<file path="config.mk">
export PLATFORM = asap7
export DESIGN_NAME = serial_adder_ctrl_flat
export DESIGN_NICKNAME = d
export VERILOG_FILES = /design/src/rtl/serial_adder_ctrl_pkg.sv /design/src/rtl/serial_adder_ctrl_if.sv /design/src/rtl/serial_adder_ctrl_full_adder_cell.sv /design/src/rtl/serial_adder_ctrl.sv /design/src/flat_wrapper.sv
export SDC_FILE = /design/constraint.sdc
export NUM_CORES = 1
export LEC_CHECK = 0
export BUFFER_PORTS_ARGS = -buffer_cell BUFx2_ASAP7_75t_R
export CAP_MARGIN = 40
export CORE_MARGIN = 1
export CORE_UTILIZATION = 45
export CORNER = BC
export DETAILED_ROUTE_END_ITERATION = 6
export GPL_ROUTABILITY_DRIVEN = 0
export PLACE_DENSITY_LB_ADDON = 0.3
export SLEW_MARGIN = 25
export SYNTH_ARGS = -nofsm -noshare
export SYNTH_HDL_FRONTEND = slang
export SYNTH_HIERARCHICAL = 1
export SYNTH_MINIMUM_KEEP_SIZE = 0
export SYNTH_SLANG_ARGS = --single-unit
</file>
<file path="constraint.sdc">
# times in ps, capacitances in fF
create_clock -name clk -period 175 [get_ports clk]
set_input_delay 17.5 -clock clk [delete_from_list [all_inputs] [get_ports clk]]
set_output_delay 17.5 -clock clk [all_outputs]
set_load 0.5 [all_outputs]
</file>
<file path="src/rtl/serial_adder_ctrl_pkg.sv">
// Shared definitions for the bit-serial adder: FSM state encoding and default operand width.
package serial_adder_ctrl_pkg;

  localparam int SA_DEFAULT_WIDTH = 8;

  typedef enum logic [1:0] {
    S_IDLE  = 2'd0,
    S_SHIFT = 2'd1,
    S_DONE  = 2'd2
  } state_t;

endpackage

</file>
<file path="src/rtl/serial_adder_ctrl_if.sv">
// Operand/result handshake bundle for serial_adder_ctrl; the `sub` signal exists only
// when SERIAL_ADDER_SUB_EN is defined.
interface serial_adder_ctrl_if
  import serial_adder_ctrl_pkg::*;
#(
    parameter int WIDTH = SA_DEFAULT_WIDTH
);
  logic             in_valid;
  logic             in_ready;
  logic [WIDTH-1:0] a;
  logic [WIDTH-1:0] b;
  logic             cin;
`ifdef SERIAL_ADDER_SUB_EN
  logic             sub;
`endif
  logic             out_valid;
  logic             out_ready;
  logic [WIDTH-1:0] sum;
  logic             cout;

  modport master (
    output in_valid, a, b, cin,
`ifdef SERIAL_ADDER_SUB_EN
    output sub,
`endif
    output out_ready,
    input  in_ready, out_valid, sum, cout
  );

  modport slave (
    input  in_valid, a, b, cin,
`ifdef SERIAL_ADDER_SUB_EN
    input  sub,
`endif
    input  out_ready,
    output in_ready, out_valid, sum, cout
  );
endinterface

</file>
<file path="src/rtl/serial_adder_ctrl_full_adder_cell.sv">
// One-bit combinational full adder; the only arithmetic in the serial adder.
module full_adder_cell (
    input  logic a,
    input  logic b,
    input  logic cin,
    output logic s,
    output logic cout
);
  assign s    = a ^ b ^ cin;
  assign cout = (a & b) | (cin & (a ^ b));
endmodule

</file>
<file path="src/rtl/serial_adder_ctrl.sv">
// Bit-serial WIDTH-bit adder: operands shifted LSB-first through one full-adder cell.
// Optional subtract mode (a - b) is enabled by defining SERIAL_ADDER_SUB_EN.
module serial_adder_ctrl
  import serial_adder_ctrl_pkg::*;
#(
    parameter int WIDTH = SA_DEFAULT_WIDTH
) (
    input logic              clk,
    input logic              rst_n,
    serial_adder_ctrl_if.slave bus
);
  localparam int CW = $clog2(WIDTH);
  localparam logic [CW-1:0] LAST = CW'(WIDTH - 1);

  state_t           state;
  logic [WIDTH-1:0] a_sh;
  logic [WIDTH-1:0] b_sh;
  logic [WIDTH-1:0] sum_q;
  logic             carry;
  logic [CW-1:0]    count;
  logic             in_ready_q;
  logic             out_valid_q;
  logic             fa_s;
  logic             fa_c;

  logic [WIDTH-1:0] b_load;
  logic             carry_load;

`ifdef SERIAL_ADDER_SUB_EN
  // Two's-complement subtract: invert b and force the carry-in to 1.
  assign b_load     = bus.sub ? ~bus.b : bus.b;
  assign carry_load = bus.sub ? 1'b1 : bus.cin;
`else
  assign b_load     = bus.b;
  assign carry_load = bus.cin;
`endif

  full_adder_cell u_fa (
    .a   (a_sh[0]),
    .b   (b_sh[0]),
    .cin (carry),
    .s   (fa_s),
    .cout(fa_c)
  );

  // NOTE: state registers use non-blocking assignments so every flop samples pre-edge values.
  always_ff @(posedge clk or negedge rst_n) begin
    if (!rst_n) begin
      state       <= S_IDLE;
      a_sh        <= '0;
      b_sh        <= '0;
      sum_q       <= '0;
      carry       <= 1'b0;
      count       <= '0;
      in_ready_q  <= 1'b1;
      out_valid_q <= 1'b0;
    end else begin
      case (state)
        S_IDLE: begin
          if (bus.in_valid) begin
            a_sh       <= bus.a;
            b_sh       <= b_load;
            carry      <= carry_load;
            count      <= '0;
            in_ready_q <= 1'b0;
            state      <= S_SHIFT;
          end
        end
        S_SHIFT: begin
          a_sh  <= a_sh >> 1;
          b_sh  <= b_sh >> 1;
          sum_q <= {fa_s, sum_q[WIDTH-1:1]};
          carry <= fa_c;
          // count saturates at LAST so it never wraps.
          if (count == LAST) begin
            out_valid_q <= 1'b1;
            state       <= S_DONE;
          end else begin
            count <= count + 1'b1;
          end
        end
        S_DONE: begin
          if (bus.out_ready) begin
            out_valid_q <= 1'b0;
            in_ready_q  <= 1'b1;
            state       <= S_IDLE;
          end
        end
        default: begin
          out_valid_q <= 1'b0;
          in_ready_q  <= 1'b1;
          state       <= S_IDLE;
        end
      endcase
    end
  end

  assign bus.in_ready  = in_ready_q;
  assign bus.out_valid = out_valid_q;
  assign bus.sum       = sum_q;
  assign bus.cout      = carry;

endmodule
</file>
<file path="src/flat_wrapper.sv">
// flat-port wrapper written by rule: the top's interface ports become plain ports
module serial_adder_ctrl_flat import serial_adder_ctrl_pkg::*;
#(
    parameter int WIDTH = SA_DEFAULT_WIDTH
)
  (clk, rst_n, bus_in_valid, bus_a, bus_b, bus_cin, bus_out_ready, bus_in_ready, bus_out_valid, bus_sum, bus_cout);
  serial_adder_ctrl_if #(.WIDTH(WIDTH)) bus_i ();
  input logic clk;
  input logic rst_n;
  input wire logic [$bits(bus_i.in_valid)-1:0] bus_in_valid;
  input wire logic [$bits(bus_i.a)-1:0] bus_a;
  input wire logic [$bits(bus_i.b)-1:0] bus_b;
  input wire logic [$bits(bus_i.cin)-1:0] bus_cin;
  input wire logic [$bits(bus_i.out_ready)-1:0] bus_out_ready;
  output wire logic [$bits(bus_i.in_ready)-1:0] bus_in_ready;
  output wire logic [$bits(bus_i.out_valid)-1:0] bus_out_valid;
  output wire logic [$bits(bus_i.sum)-1:0] bus_sum;
  output wire logic [$bits(bus_i.cout)-1:0] bus_cout;
  assign bus_i.in_valid = bus_in_valid;
  assign bus_i.a = bus_a;
  assign bus_i.b = bus_b;
  assign bus_i.cin = bus_cin;
  assign bus_i.out_ready = bus_out_ready;
  assign bus_in_ready = bus_i.in_ready;
  assign bus_out_valid = bus_i.out_valid;
  assign bus_sum = bus_i.sum;
  assign bus_cout = bus_i.cout;
  serial_adder_ctrl #(.WIDTH(WIDTH)) u_core (.clk(clk), .rst_n(rst_n), .bus(bus_i));
endmodule
</file>
==> summary.md, run 1 <==
* **total routing usage reported by global routing** 6.551%
* **switching share of power** 38.25%
* **Reg clk slew, reported paths** 21 ps
* **final routed wirelength across all metal layers** 430 um
* **required time reported for the critical path endpoint** 198 ps
* **Final setup viols** 0
* **Crit path arrival time** 188 ps
* **largest area contributor in the netlist** DFFASRHQNx1_ASAP7_75t_R
* **post-synth top area share** 49.88%
* **Clock Latency Late Sink** 37 ps
* **length of the first detailed-routing pass in iterations** 3
* **Syn Inst Count** 168
* **buffers added on ports** 31
* **share of final-layout standard cells stronger than drive strength 1** 34.03%
* **worst-case setup margin in the final layout** 10.72 ps
* **Initial DRC Count** 33
* **library cell used as clock root buffer** BUFx2_ASAP7_75t_R
* **number of buffers and inverters on the critical path** 1
* **accumulated negative setup slack** 0 ps
* **static leakage power** 13.49 nW
* **most frequent standard cell in the layout excluding fill and tap cells** BUFx2_ASAP7_75t_R
* **number of instances resized during post-cts repair** 0
* **power density of the placed cells** 60220 nW/um2
* **most used cells in the layout excluding fill and tap cells** BUFx2_ASAP7_75t_R, INVx1_ASAP7_75t_R, DFFASRHQNx1_ASAP7_75t_R, TIEHIx1_ASAP7_75t_R, OR3x1_ASAP7_75t_R
* **Syn Std Cell Area** 24.32 um2
* **final cell utilization of the core** 58.52%
* **detailed placer's ending HPWL** 309.9 um
* **total number of yosys warnings** 34
* **#FFs+latches synth** 32
* **diodes inserted** 0
* **maximum frequency from static timing analysis** 6087 MHz
* **antenna viol nets, final** 0
* **Final Max Tran Viols** 0
* **clock sink total** 32
* **total vias in the final route** 1752
* **combinational share of power** 56.6%
* **kind of cell with the highest combined delay on the critical path** flip-flops
* **sequential power share** 33.5%
* **maximum vdd ir drop** 0.01116 V
* **pin count of the biggest net entering global routing** 33
* **Die ar.** 87.44 um2
* **cells along the critical path** BUFx3 -> OR3x1 -> OA211x2 -> AOI21x1
* **Worst Hold Margin** 4.947 ps
* **total gr overflow** 0
* **wire length per cell after detailed routing** 1.483 um
* **shortest period the worst path allows** 164.3 ps
* **worst-case setup slack after placement** 15.93 ps
* **setup slack on the worst flop-to-flop path** 11 ps
* **run status** completed
* **max_cap viols** 0
* **Avg Cell Area, Syn** 0.1448 um2
* **buffer levels on the longest clock path** 2
* **clock network fraction of design power** 9.9%
* **final layout net count** 260
* **Distinct cells, synth** 23
* **final design instance area without fill** 29.95 um2
* **critical path startpoint category** flop
* **Die X** 9.351 um
* **share of the yosys chip area belonging to registers** 49.88%
* **type of element capturing the critical path** flop
* **placeable core area** 51.18 um2
* **area growth from synthesis to layout** 23.14%
* **CP peak stage delay** 58 ps
* **H-tree depth** 2
* **number of global-route vias before repair** 1634
* **Int Power** 1.114 mW
* **cell types occupying the most area after synthesis** DFFASRHQNx1_ASAP7_75t_R, OR3x1_ASAP7_75t_R, OA211x2_ASAP7_75t_R, AOI21x1_ASAP7_75t_R, INVx1_ASAP7_75t_R
* **detail-routed via count per cell** 6.041
* **startpoint-to-endpoint class of the critical path** reg2reg
* **unrepaired setup endpoints after global routing** no
* **crit path max fanout** 16
* **slowest cell on the critical path** DFFASRHQNx1_ASAP7_75t_R
* **Post-Route Skew** 2.662 ps
* **number of buffers inserted during clock tree synthesis** 5
* **total net switching power** 0.6898 mW
* **floorplan row count** 26
* **worst min path class** in2reg
* **placement-stage cell area** 28.94 um2
* **Die H** 9.351 um
* **drc violations** 0
* **number of top-level design ports** 32
* **worst slew margin relative to its limit** 67.46%
* **clock tree from TritonCTS** built
* **global-route wire length before repair** 721 um
* **crit share post-route** 93.88%
* **initial cell density of the core** 47.52%
* **Slew @ Worst Pin** 104.1 ps
* **Final Hold Vio Count** 0
[metrics by stage]
stage	power, mW	cells
2_1_floorplan	1.536	199
3_3_place_gp	1.625	279
3_5_place_dp	1.635	279
4_1_cts	1.811	290
5_1_grt	1.874	290
6_report	1.803	290
[kinds of logic after synthesis]
logic type	share of synthesized area [%]
adders and majority gates	0.8393
other	0.1799
DFF	49.88
buffers and inverters	12.05
AOI/OAI and AO/OA	24.94
and+or+nand+nor	12.11
[power groups by stage]
stage	Combinational (mW)	Sequential (mW)	Clock [mW]
2_1_floorplan	0.934	0.602	0
3_3_place_gp	1.01	0.612	0
3_5_place_dp	1.02	0.613	0
4_1_cts	1.03	0.605	0.181
5_1_grt	1.07	0.613	0.190
6_report	1.02	0.603	0.179
[final cells by class]
| cell class | count | area (um2) |
|---|---|---|
| multi-input combinational | 88 | 9.215 |
| tie | 32 | 1.400 |
| timing repair buffer | 42 | 3.222 |
| inverter | 37 | 1.750 |
| sequential | 32 | 12.13 |
| clock buffer | 7 | 0.7144 |
| tap | 52 | 1.516 |
| fill | 302 | 21.23 |
[metal layers]
metal,track usage (%),wire length (um),up-vias
M5,3.769,30,0
M4,2.297,38,26
M6,0,0,0
M7,0,0,-
M2,14.94,162,938
M3,11.48,198,122
M1,-,-,666
[cell usage after synthesis]
cell type	n
OA21x2_ASAP7_75t_R	11
FAx1_ASAP7_75t_R	1
BUFx2_ASAP7_75t_R	1
AO21x1_ASAP7_75t_R	5
NAND2x1_ASAP7_75t_R	3
TIEHIx1_ASAP7_75t_R	1
AND2x2_ASAP7_75t_R	1
AO32x1_ASAP7_75t_R	3
INVx1_ASAP7_75t_R	33
DFFASRHQNx1_ASAP7_75t_R	32
BUFx3_ASAP7_75t_R	2
AO22x1_ASAP7_75t_R	1
AOI22x1_ASAP7_75t_R	2
OA211x2_ASAP7_75t_R	15
BUFx6f_ASAP7_75t_R	4
AOI21x1_ASAP7_75t_R	14
OAI21x1_ASAP7_75t_R	3
INVx3_ASAP7_75t_R	3
AND2x4_ASAP7_75t_R	1
INVx4_ASAP7_75t_R	1
BUFx4f_ASAP7_75t_R	3
OR3x1_ASAP7_75t_R	26
AND3x1_ASAP7_75t_R	2
[worst paths after layout]
kind,cells past startpoint,to,startpoint
worst max-delay path,4,u_core/b_sh[5],u_core/state[0]
worst min-delay path,4,u_core/b_sh[0],bus_b[0]
worst max register to register,4,u_core/b_sh[5],u_core/state[0]
worst min register to register,1,u_core/b_sh[5],u_core/b_sh[5]
max in group asynchronous,2,u_core/bus.in_ready,rst_n
min in group asynchronous,2,u_core/bus.sum[3],rst_n
[state kept, by name, summed over array words and instances (netlist names)]
signal,flops
u_core/bus.sum,8
u_core/a_sh,8
u_core/bus.in_ready,1
u_core/count,3
u_core/bus.out_valid,1
u_core/bus.cout,1
u_core/b_sh,8
u_core/state,2
[repair_timing]
action | CTS | global route
setup buffers | 0 | 0
hold endpoints to repair | 35 | 0
hold buffers | 4 | 0
[tightest hold or removal path: stages]
cell and delay (ps):
BUFx2_ASAP7_75t_R 11, INVx1_ASAP7_75t_R 4, OA211x2_ASAP7_75t_R 18, AOI21x1_ASAP7_75t_R 6
No activity file was read; power rests on OpenSTA's default activity.
==> run 2: changes to the inputs <==
--- a/config.mk
+++ b/config.mk
@@ -5,10 +5,11 @@
 export SDC_FILE = /design/constraint.sdc
 export NUM_CORES = 1
 export LEC_CHECK = 0
+export ABC_AREA = 1
 export BUFFER_PORTS_ARGS = -buffer_cell BUFx2_ASAP7_75t_R
 export CAP_MARGIN = 40
 export CORE_MARGIN = 1
-export CORE_UTILIZATION = 45
+export CORE_UTILIZATION = 50
 export CORNER = BC
 export DETAILED_ROUTE_END_ITERATION = 6
 export GPL_ROUTABILITY_DRIVEN = 0
==> run 2 against run 1 <==
Effect of this change:
- clock power increased by 31%
- sequential power is 7.3% lower
- synthesized cell count decreased by 3.6%
- sequential cell count is the same
- largest cell class unchanged
==> summary.md, run 2 <==
* **run status** completed
* **Reg clk slew, reported paths** 24 ps, +2 ps
* **area growth from synthesis to layout** 29.23%
* **floorplan row count** 25, -3.8%
* **initial cell density of the core** 52.19%, +4.7 points
* **detailed placer's ending HPWL** 296.1 um, -4.5%
* **placeable core area** 47.02 um2, -8.1%
* **cell types occupying the most area after synthesis** DFFASRHQNx1_ASAP7_75t_R, AOI22x1_ASAP7_75t_R, NAND2x1_ASAP7_75t_R, AOI21x1_ASAP7_75t_R, INVx1_ASAP7_75t_R
* **wire length per cell after detailed routing** 1.357 um, -8.5%
* **unrepaired setup endpoints after global routing** no
* **Final Max Tran Viols** 0, unchanged
* **crit share post-route** 91.18%, -2.7 points
* **FILL cells** 265, -12%
* **global-route wire length before repair** 702 um, -2.6%
* **most frequent standard cell in the layout excluding fill and tap cells** BUFx2_ASAP7_75t_R
* **clock sink total** 32, unchanged
* **buffer levels on the longest clock path** 2, unchanged
* **Distinct cells, synth** 25, +8.7%
* **total number of yosys warnings** 34, unchanged
* **Syn Std Cell Area** 24.54 um2, +0.90%
* **shortest period the worst path allows** 159.6 ps, -4.715 ps
* **setup slack on the worst flop-to-flop path** 15 ps, +5 ps
* **worst reg-to-reg path cell count** 5, +1
* **detail-routed via count per cell** 5.517, -8.7%
* **power density of the placed cells** 52860 nW/um2, -12%
* **#FFs+latches synth** 32, unchanged
* **type of element capturing the critical path** flop
* **antenna viol nets, final** 0, unchanged
* **most numerous cell types in the synthesized netlist** DFFASRHQNx1_ASAP7_75t_R, INVx1_ASAP7_75t_R, NAND2x1_ASAP7_75t_R
* **Worst Hold Margin** 3.740 ps, -1.207 ps
* **number of buffers inserted during clock tree synthesis** 5, unchanged
* **share of final-layout standard cells stronger than drive strength 1** 30.80%, -3.2 points
* **Die H** 9.005 um, -3.7%
* **post-synth top area share** 49.44%, -0.44 points
* **clock tree from TritonCTS** built
* **crit path max fanout** 32, +16
* **Final setup viols** 0, unchanged
* **share of the yosys chip area belonging to registers** 49.44%, -0.44 points
* **Avg Cell Area, Syn** 0.1515 um2, +4.6%
* **total gr overflow** 0, unchanged
* **drc violations** 0, unchanged
* **max_cap viols** 0, unchanged
* **total routing usage reported by global routing** 6.995%, +0.44 points
* **Post-Route Skew** 3.413 ps, +0.7516 ps
* **length of the first detailed-routing pass in iterations** 3, unchanged
* **maximum vdd ir drop** 0.01229 V, +10%
* **hold depth** 4, unchanged
* **ys flop type** DFFASRHQNx1_ASAP7_75t_R
* **Clock Latency Late Sink** 37 ps, about the same
* **H-tree depth** 2, unchanged
* **startpoint-to-endpoint class of the critical path** reg2reg
* **worst min path class** in2reg
* **Slew @ Worst Pin** 61.30 ps, -42.82 ps
* **Final Hold Vio Count** 0, unchanged
* **required time reported for the critical path endpoint** 199 ps, about the same
* **Syn Inst Count** 162, -3.6%
* **critical path startpoint category** flop
* **static leakage power** 13.90 nW, +3.1%
* **most common cell in the netlist** DFFASRHQNx1_ASAP7_75t_R
* **Die ar.** 81.09 um2, -7.3%
* **diodes inserted** 0, unchanged
* **buffers added on ports** 31, unchanged
* **worst slew margin relative to its limit** 80.84%, +13 points
* **maximum frequency from static timing analysis** 6267 MHz, +3.0%
* **final layout net count** 271, +4.2%
* **Initial DRC Count** 23, -30%
* **ys async rst share** 100.0%, unchanged
* **total vias in the final route** 1655, -5.5%
* **final routed wirelength across all metal layers** 407 um, -5.3%
* **largest area contributor in the netlist** DFFASRHQNx1_ASAP7_75t_R
* **number of top-level design ports** 32, unchanged
* **pin count of the biggest net entering global routing** 33, unchanged
* **library cell used as clock root buffer** BUFx2_ASAP7_75t_R
* **Die X** 9.005 um, -3.7%
* **accumulated negative setup slack** 0 ps, unchanged
* **Crit path arrival time** 184 ps, -4 ps
* **most used cells in the layout excluding fill and tap cells** BUFx2_ASAP7_75t_R, DFFASRHQNx1_ASAP7_75t_R, TIEHIx1_ASAP7_75t_R
* **number of global-route vias before repair** 1631, -0.18%
## run 2: changes by cell type in the layout (fill, tap and decap cells not counted), moves of 6 or more
cell / change
OR3x1_ASAP7_75t_R: -26
OAI21x1_ASAP7_75t_R: +6
OA21x2_ASAP7_75t_R: -8
BUFx2_ASAP7_75t_R: +16
OA211x2_ASAP7_75t_R: -15
NOR2x1_ASAP7_75t_R: +9
NAND2x1_ASAP7_75t_R: +18
AOI22x1_ASAP7_75t_R: +11
## run 2: kinds of logic (layout without fill, tap and decap cells)
logic type      count (synthesis)  count (layout)  synth area share (%)
buf+inv                        41              98                 10.81
fa+ha+maj                       1               1                0.8318
compound gates                 50              50                 24.18
xor+xnor                        1               1                0.6536
flops                          32              32                 49.44
other cells                     1              32                0.1783
simple gates                   36              36                 13.90
## run 2: metrics by stage
step / area, um2 / worst slack [ps] / total power [mW] / std cells / util, %
3_3_place_gp: 29.25 / 20.83 / 1.430 / 272 / 62.20
5_1_grt: 31.71 / 10.31 / 1.744 / 300 / 67.44
6_report: 31.71 / 15.43 / 1.676 / 300 / 67.44
2_1_floorplan: 25.89 / 24.15 / 1.339 / 193 / -
4_1_cts: 31.71 / 13.96 / 1.684 / 300 / 67.44
3_5_place_dp: 29.25 / 17.20 / 1.440 / 272 / 62.20
## run 2: repair_timing
action | CTS | global route
hold endpoints to repair | 35 | 0
hold buffers | 20 | 0
endpoints found under the setup margin | 0 | 0
resized for setup | 0 | 0
setup buffers | 0 | 0
## run 2: power breakdown
part | switching (mW) | internal (mW) | leakage (nW)
Sequential | 0.0999 | 0.460 | 3.65
Combinational | 0.513 | 0.369 | 9.43
Clock | 0.0940 | 0.141 | 0.826
## run 2: final cells by class
cell class / instances / area, um2 / area share [%]
tap: 50 / 1.458 / 4.598
clock buffer: 8 / 1.006 / 3.172
timing repair buffer: 58 / 4.447 / 14.02
multi-input combinational: 88 / 9.710 / 30.62
tie: 32 / 1.400 / 4.414
sequential: 32 / 12.13 / 38.25
inverter: 32 / 1.560 / 4.920
## run 2: metal layers
layer / GRT usage, % / vias up / wire length [um]
M7: 0 / - / 0
M6: 0 / 0 / 0
M5: 2.944 / 0 / 22
M4: 2.656 / 29 / 31
M3: 13.64 / 73 / 200
M2: 15.15 / 899 / 153
M1: - / 654 / -
## run 2: critical path, cell delays in order, from the launching register on
cell and delay, ps:
DFFASRHQNx1_ASAP7_75t_R 55, INVx3_ASAP7_75t_R 13, OAI21x1_ASAP7_75t_R 12, BUFx6f_ASAP7_75t_R 28, AO32x1_ASAP7_75t_R 23, BUFx2_ASAP7_75t_R 13
## run 2: worst paths after layout
| check | start | end |
|---|---|---|
| min in group asynchronous | rst_n | u_core/a_sh[5] |
| max in group asynchronous | rst_n | u_core/b_sh[7] |
| min reg2reg | u_core/a_sh[6] | u_core/a_sh[6] |
| max | u_core/state[0] | u_core/a_sh[7] |
| max reg2reg | u_core/state[0] | u_core/a_sh[7] |
| min | bus_b[1] | u_core/b_sh[1] |
==> run 3: changes to the inputs <==
--- a/config.mk
+++ b/config.mk
@@ -9,7 +9,7 @@
 export BUFFER_PORTS_ARGS = -buffer_cell BUFx2_ASAP7_75t_R
 export CAP_MARGIN = 40
 export CORE_MARGIN = 1
-export CORE_UTILIZATION = 50
+export CORE_UTILIZATION = 40
 export CORNER = BC
 export DETAILED_ROUTE_END_ITERATION = 6
 export GPL_ROUTABILITY_DRIVEN = 0
==> constraint.sdc (replaced) <==
# times in ps, capacitances in fF
create_clock -name clk -period 140 [get_ports clk]
set_input_delay 14 -clock clk [delete_from_list [all_inputs] [get_ports clk]]
set_output_delay 14 -clock clk [all_outputs]
set_load 0.5 [all_outputs]
==> run 3 against run 2 <==
Effect of this change:
- the flow now finishes with violations (setup timing)
- setup slack worse by 31 ps
- worst hold slack got worse by 2.5 ps
- final area up 14%
- clock-buffer cell count is the same
- power rose by 42%
- sequential cell count unchanged
- wire length is 14% higher
- sequential power increased by 25%
==> summary.md, run 3 (synthesized netlist as in run 2, its figures left out) <==
* **Die X** 9.832 um, +9.2%
* **buffers added on ports** 31, unchanged
* **violated checks** setup timing
* **slowest cell on the critical path** DFFASRHQNx1_ASAP7_75t_R
* **number of top-level design ports** 32, unchanged
* **static leakage power** 17.54 nW, +26%
* **antenna viol nets, final** 0, unchanged
* **cells along the critical path** INVx2 -> FAx1 -> INVx3 -> AND3x1 -> AO21x1
* **buffer levels on the longest clock path** 2, unchanged
* **power density of the placed cells** 66030 nW/um2, +25%
* **Final Max Tran Viols** 0, unchanged
* **area taken by multi-input logic gates** 10.29 um2, +6.0%
* **pin count of the biggest net entering global routing** 20, -39%
* **Final Hold Vio Count** 0, unchanged
* **final layout net count** 307, +13%
* **post-layout total power** 2.379 mW, +42%
* **type of element capturing the critical path** flop
* **number of buffers inserted during clock tree synthesis** 5, unchanged
* **Reg clk slew, reported paths** 22 ps, -2 ps
* **Crit path arrival time** 180 ps, -3 ps
* **length of the first detailed-routing pass in iterations** 3, unchanged
* **max_cap viols** 0, unchanged
* **CP peak stage delay** 48 ps, -7 ps
* **share of final-layout standard cells stronger than drive strength 1** 43.01%, +12 points
* **M2 Wirelength** 188 um, +23%
* **area growth from synthesis to layout** 46.82%
* **startpoint-to-endpoint class of the critical path** reg2reg
* **most used cells in the layout excluding fill and tap cells** BUFx2_ASAP7_75t_R, DFFASRHQNx1_ASAP7_75t_R, TIEHIx1_ASAP7_75t_R
* **detail-routed via count per cell** 5.298, -4.0%
* **clock tree from TritonCTS** built
* **crit path max fanout** 2, -94%
* **floorplan row count** 28, +12%
* **Initial DRC Count** 32, +39%
* **most frequent standard cell in the layout excluding fill and tap cells** BUFx2_ASAP7_75t_R
* **crit share post-route** 110.9%, +20 points
* **final routed wirelength across all metal layers** 463 um, +14%
* **worst min path class** in2reg
* **run status** finished, violations left
* **M2 Resource Use GR** 14.65%, -0.51 points
* **global routing's busiest layer** M2
* **placement-stage cell area** 30.72 um2, +5.0%
* **FILL cells** 329, +24%
* **final design instance area without fill** 36.03 um2, +14%
* **worst-case setup margin in the final layout** -15.22 ps, -30.65 ps
* **shortest period the worst path allows** 155.2 ps, -4.354 ps
* **library cell used as clock root buffer** BUFx2_ASAP7_75t_R
* **number of global-route vias before repair** 1802, +10%
* **Die ar.** 96.67 um2, +19%
* **wire length per cell after detailed routing** 1.354 um, -0.21%
* **final cell utilization of the core** 61.28%, -6.2 points
* **diodes inserted** 0, unchanged
* **number of buffers and inverters on the critical path** 2, -1
* **total vias in the final route** 1812, +9.5%
* **drc violations** 0, unchanged
* **critical path startpoint category** flop
* **Reg area** 12.13 um2, unchanged
* **accumulated negative setup slack** -145.4 ps, -145.4 ps
* **required time reported for the critical path endpoint** 165 ps, -34 ps
* **clock sink total** 32, unchanged
* **maximum frequency from static timing analysis** 6443 MHz, +2.8%
* **initial cell density of the core** 41.74%, -10 points
* **Slew @ Worst Pin** 62.80 ps, +1.506 ps
* **kind of cell with the highest combined delay on the critical path** flip-flops
* **maximum vdd ir drop** 0.01211 V, -1.5%
* **total gr overflow** 0, unchanged
* **placeable core area** 58.79 um2, +25%
* **M3 demand-to-capacity share in global routing** 11.69%, -2.0 points
* **worst-case setup slack after placement** -13.67 ps, -30.88 ps
* **H-tree depth** 2, unchanged
* **Final setup viols** 29, +29
* **global routing usage on M4** 2.289%, -0.37 points
* **Post-Route Skew** 3.071 ps, -0.3426 ps
* **Die H** 9.832 um, +9.2%
* **worst slew margin relative to its limit** 80.37%, -0.47 points
* **total routing usage reported by global routing** 6.463%, -0.53 points
* **global-route wire length before repair** 793 um, +13%
* **detailed placer's ending HPWL** 307 um, +3.7%
* **detailed-routed wire length on M3** 217 um, +8.5%
* **unrepaired setup endpoints after global routing** yes
* **sum of M4 wire segment lengths after detailed routing** 28 um, -9.7%
* **Clock Latency Late Sink** 37 ps, about the same
run 3: area by class of cell:
class                           count  area share, %
Sequential cell                    32          33.67
Timing Repair Buffer               93          22.66
Multi-Input combinational cell     88          28.57
Clock buffer                        8          1.902
Tap cell                           56          4.533
Timing Repair inverter              1         0.3238
Inverter                           32          4.452
Tie cell                           32          3.885
run 3: per-stage QoR:
step / hold slack [ps] / std cells
after floorplan: -11.79 / 193
after global placement: 25.87 / 288
after detailed placement: 26.19 / 288
after CTS: 0.006616 / 333
after global routing: 0.2514 / 342
final: 1.201 / 342
run 3: layer usage:
layer  vias to the layer above  part of all wire (%)
M1                         726                     -
M5                           0                   6.3
M6                           0                     0
M4                          29                   6.0
M7                           -                     0
M2                         990                    41
M3                          67                    47
run 3: worst reg2reg max path: stages (launching register included):
cell and delay, ps:
DFFASRHQNx1_ASAP7_75t_R 48, INVx2_ASAP7_75t_R 12, FAx1_ASAP7_75t_R 46, INVx3_ASAP7_75t_R 9, AND3x1_ASAP7_75t_R 17, AO21x1_ASAP7_75t_R 12
run 3: worst paths after layout:
check / slack, ps / start / cells past startpoint / to
max: -15 / u_core/bus.cout / 5 / u_core/bus.sum[7]
min: 1 / bus_b[5] / 4 / u_core/b_sh[5]
max reg2reg: -15 / u_core/bus.cout / 5 / u_core/bus.sum[7]
min reg2reg: 40 / u_core/a_sh[6] / 1 / u_core/a_sh[6]
max in group asynchronous: 90 / rst_n / 5 / u_core/a_sh[4]
min in group asynchronous: 1 / rst_n / 4 / u_core/bus.in_ready
run 3: what timing repair did:
| item | CTS | global route |
|---|---|---|
| setup buffers | 9 | 0 |
| hold buffers | 22 | 10 |
| gates resized for setup | 19 | 3 |
| endpoints found under the setup margin | 29 | 33 |
| cloned | 6 | 0 |
| pin swaps | 13 | 7 |
| hold endpoints to repair | 36 | 10 |
run 3: report_power, final:
part | switching, mW | internal (mW)
Sequential | 0.125 | 0.575
Combinational | 0.756 | 0.710
Clock | 0.115 | 0.0980
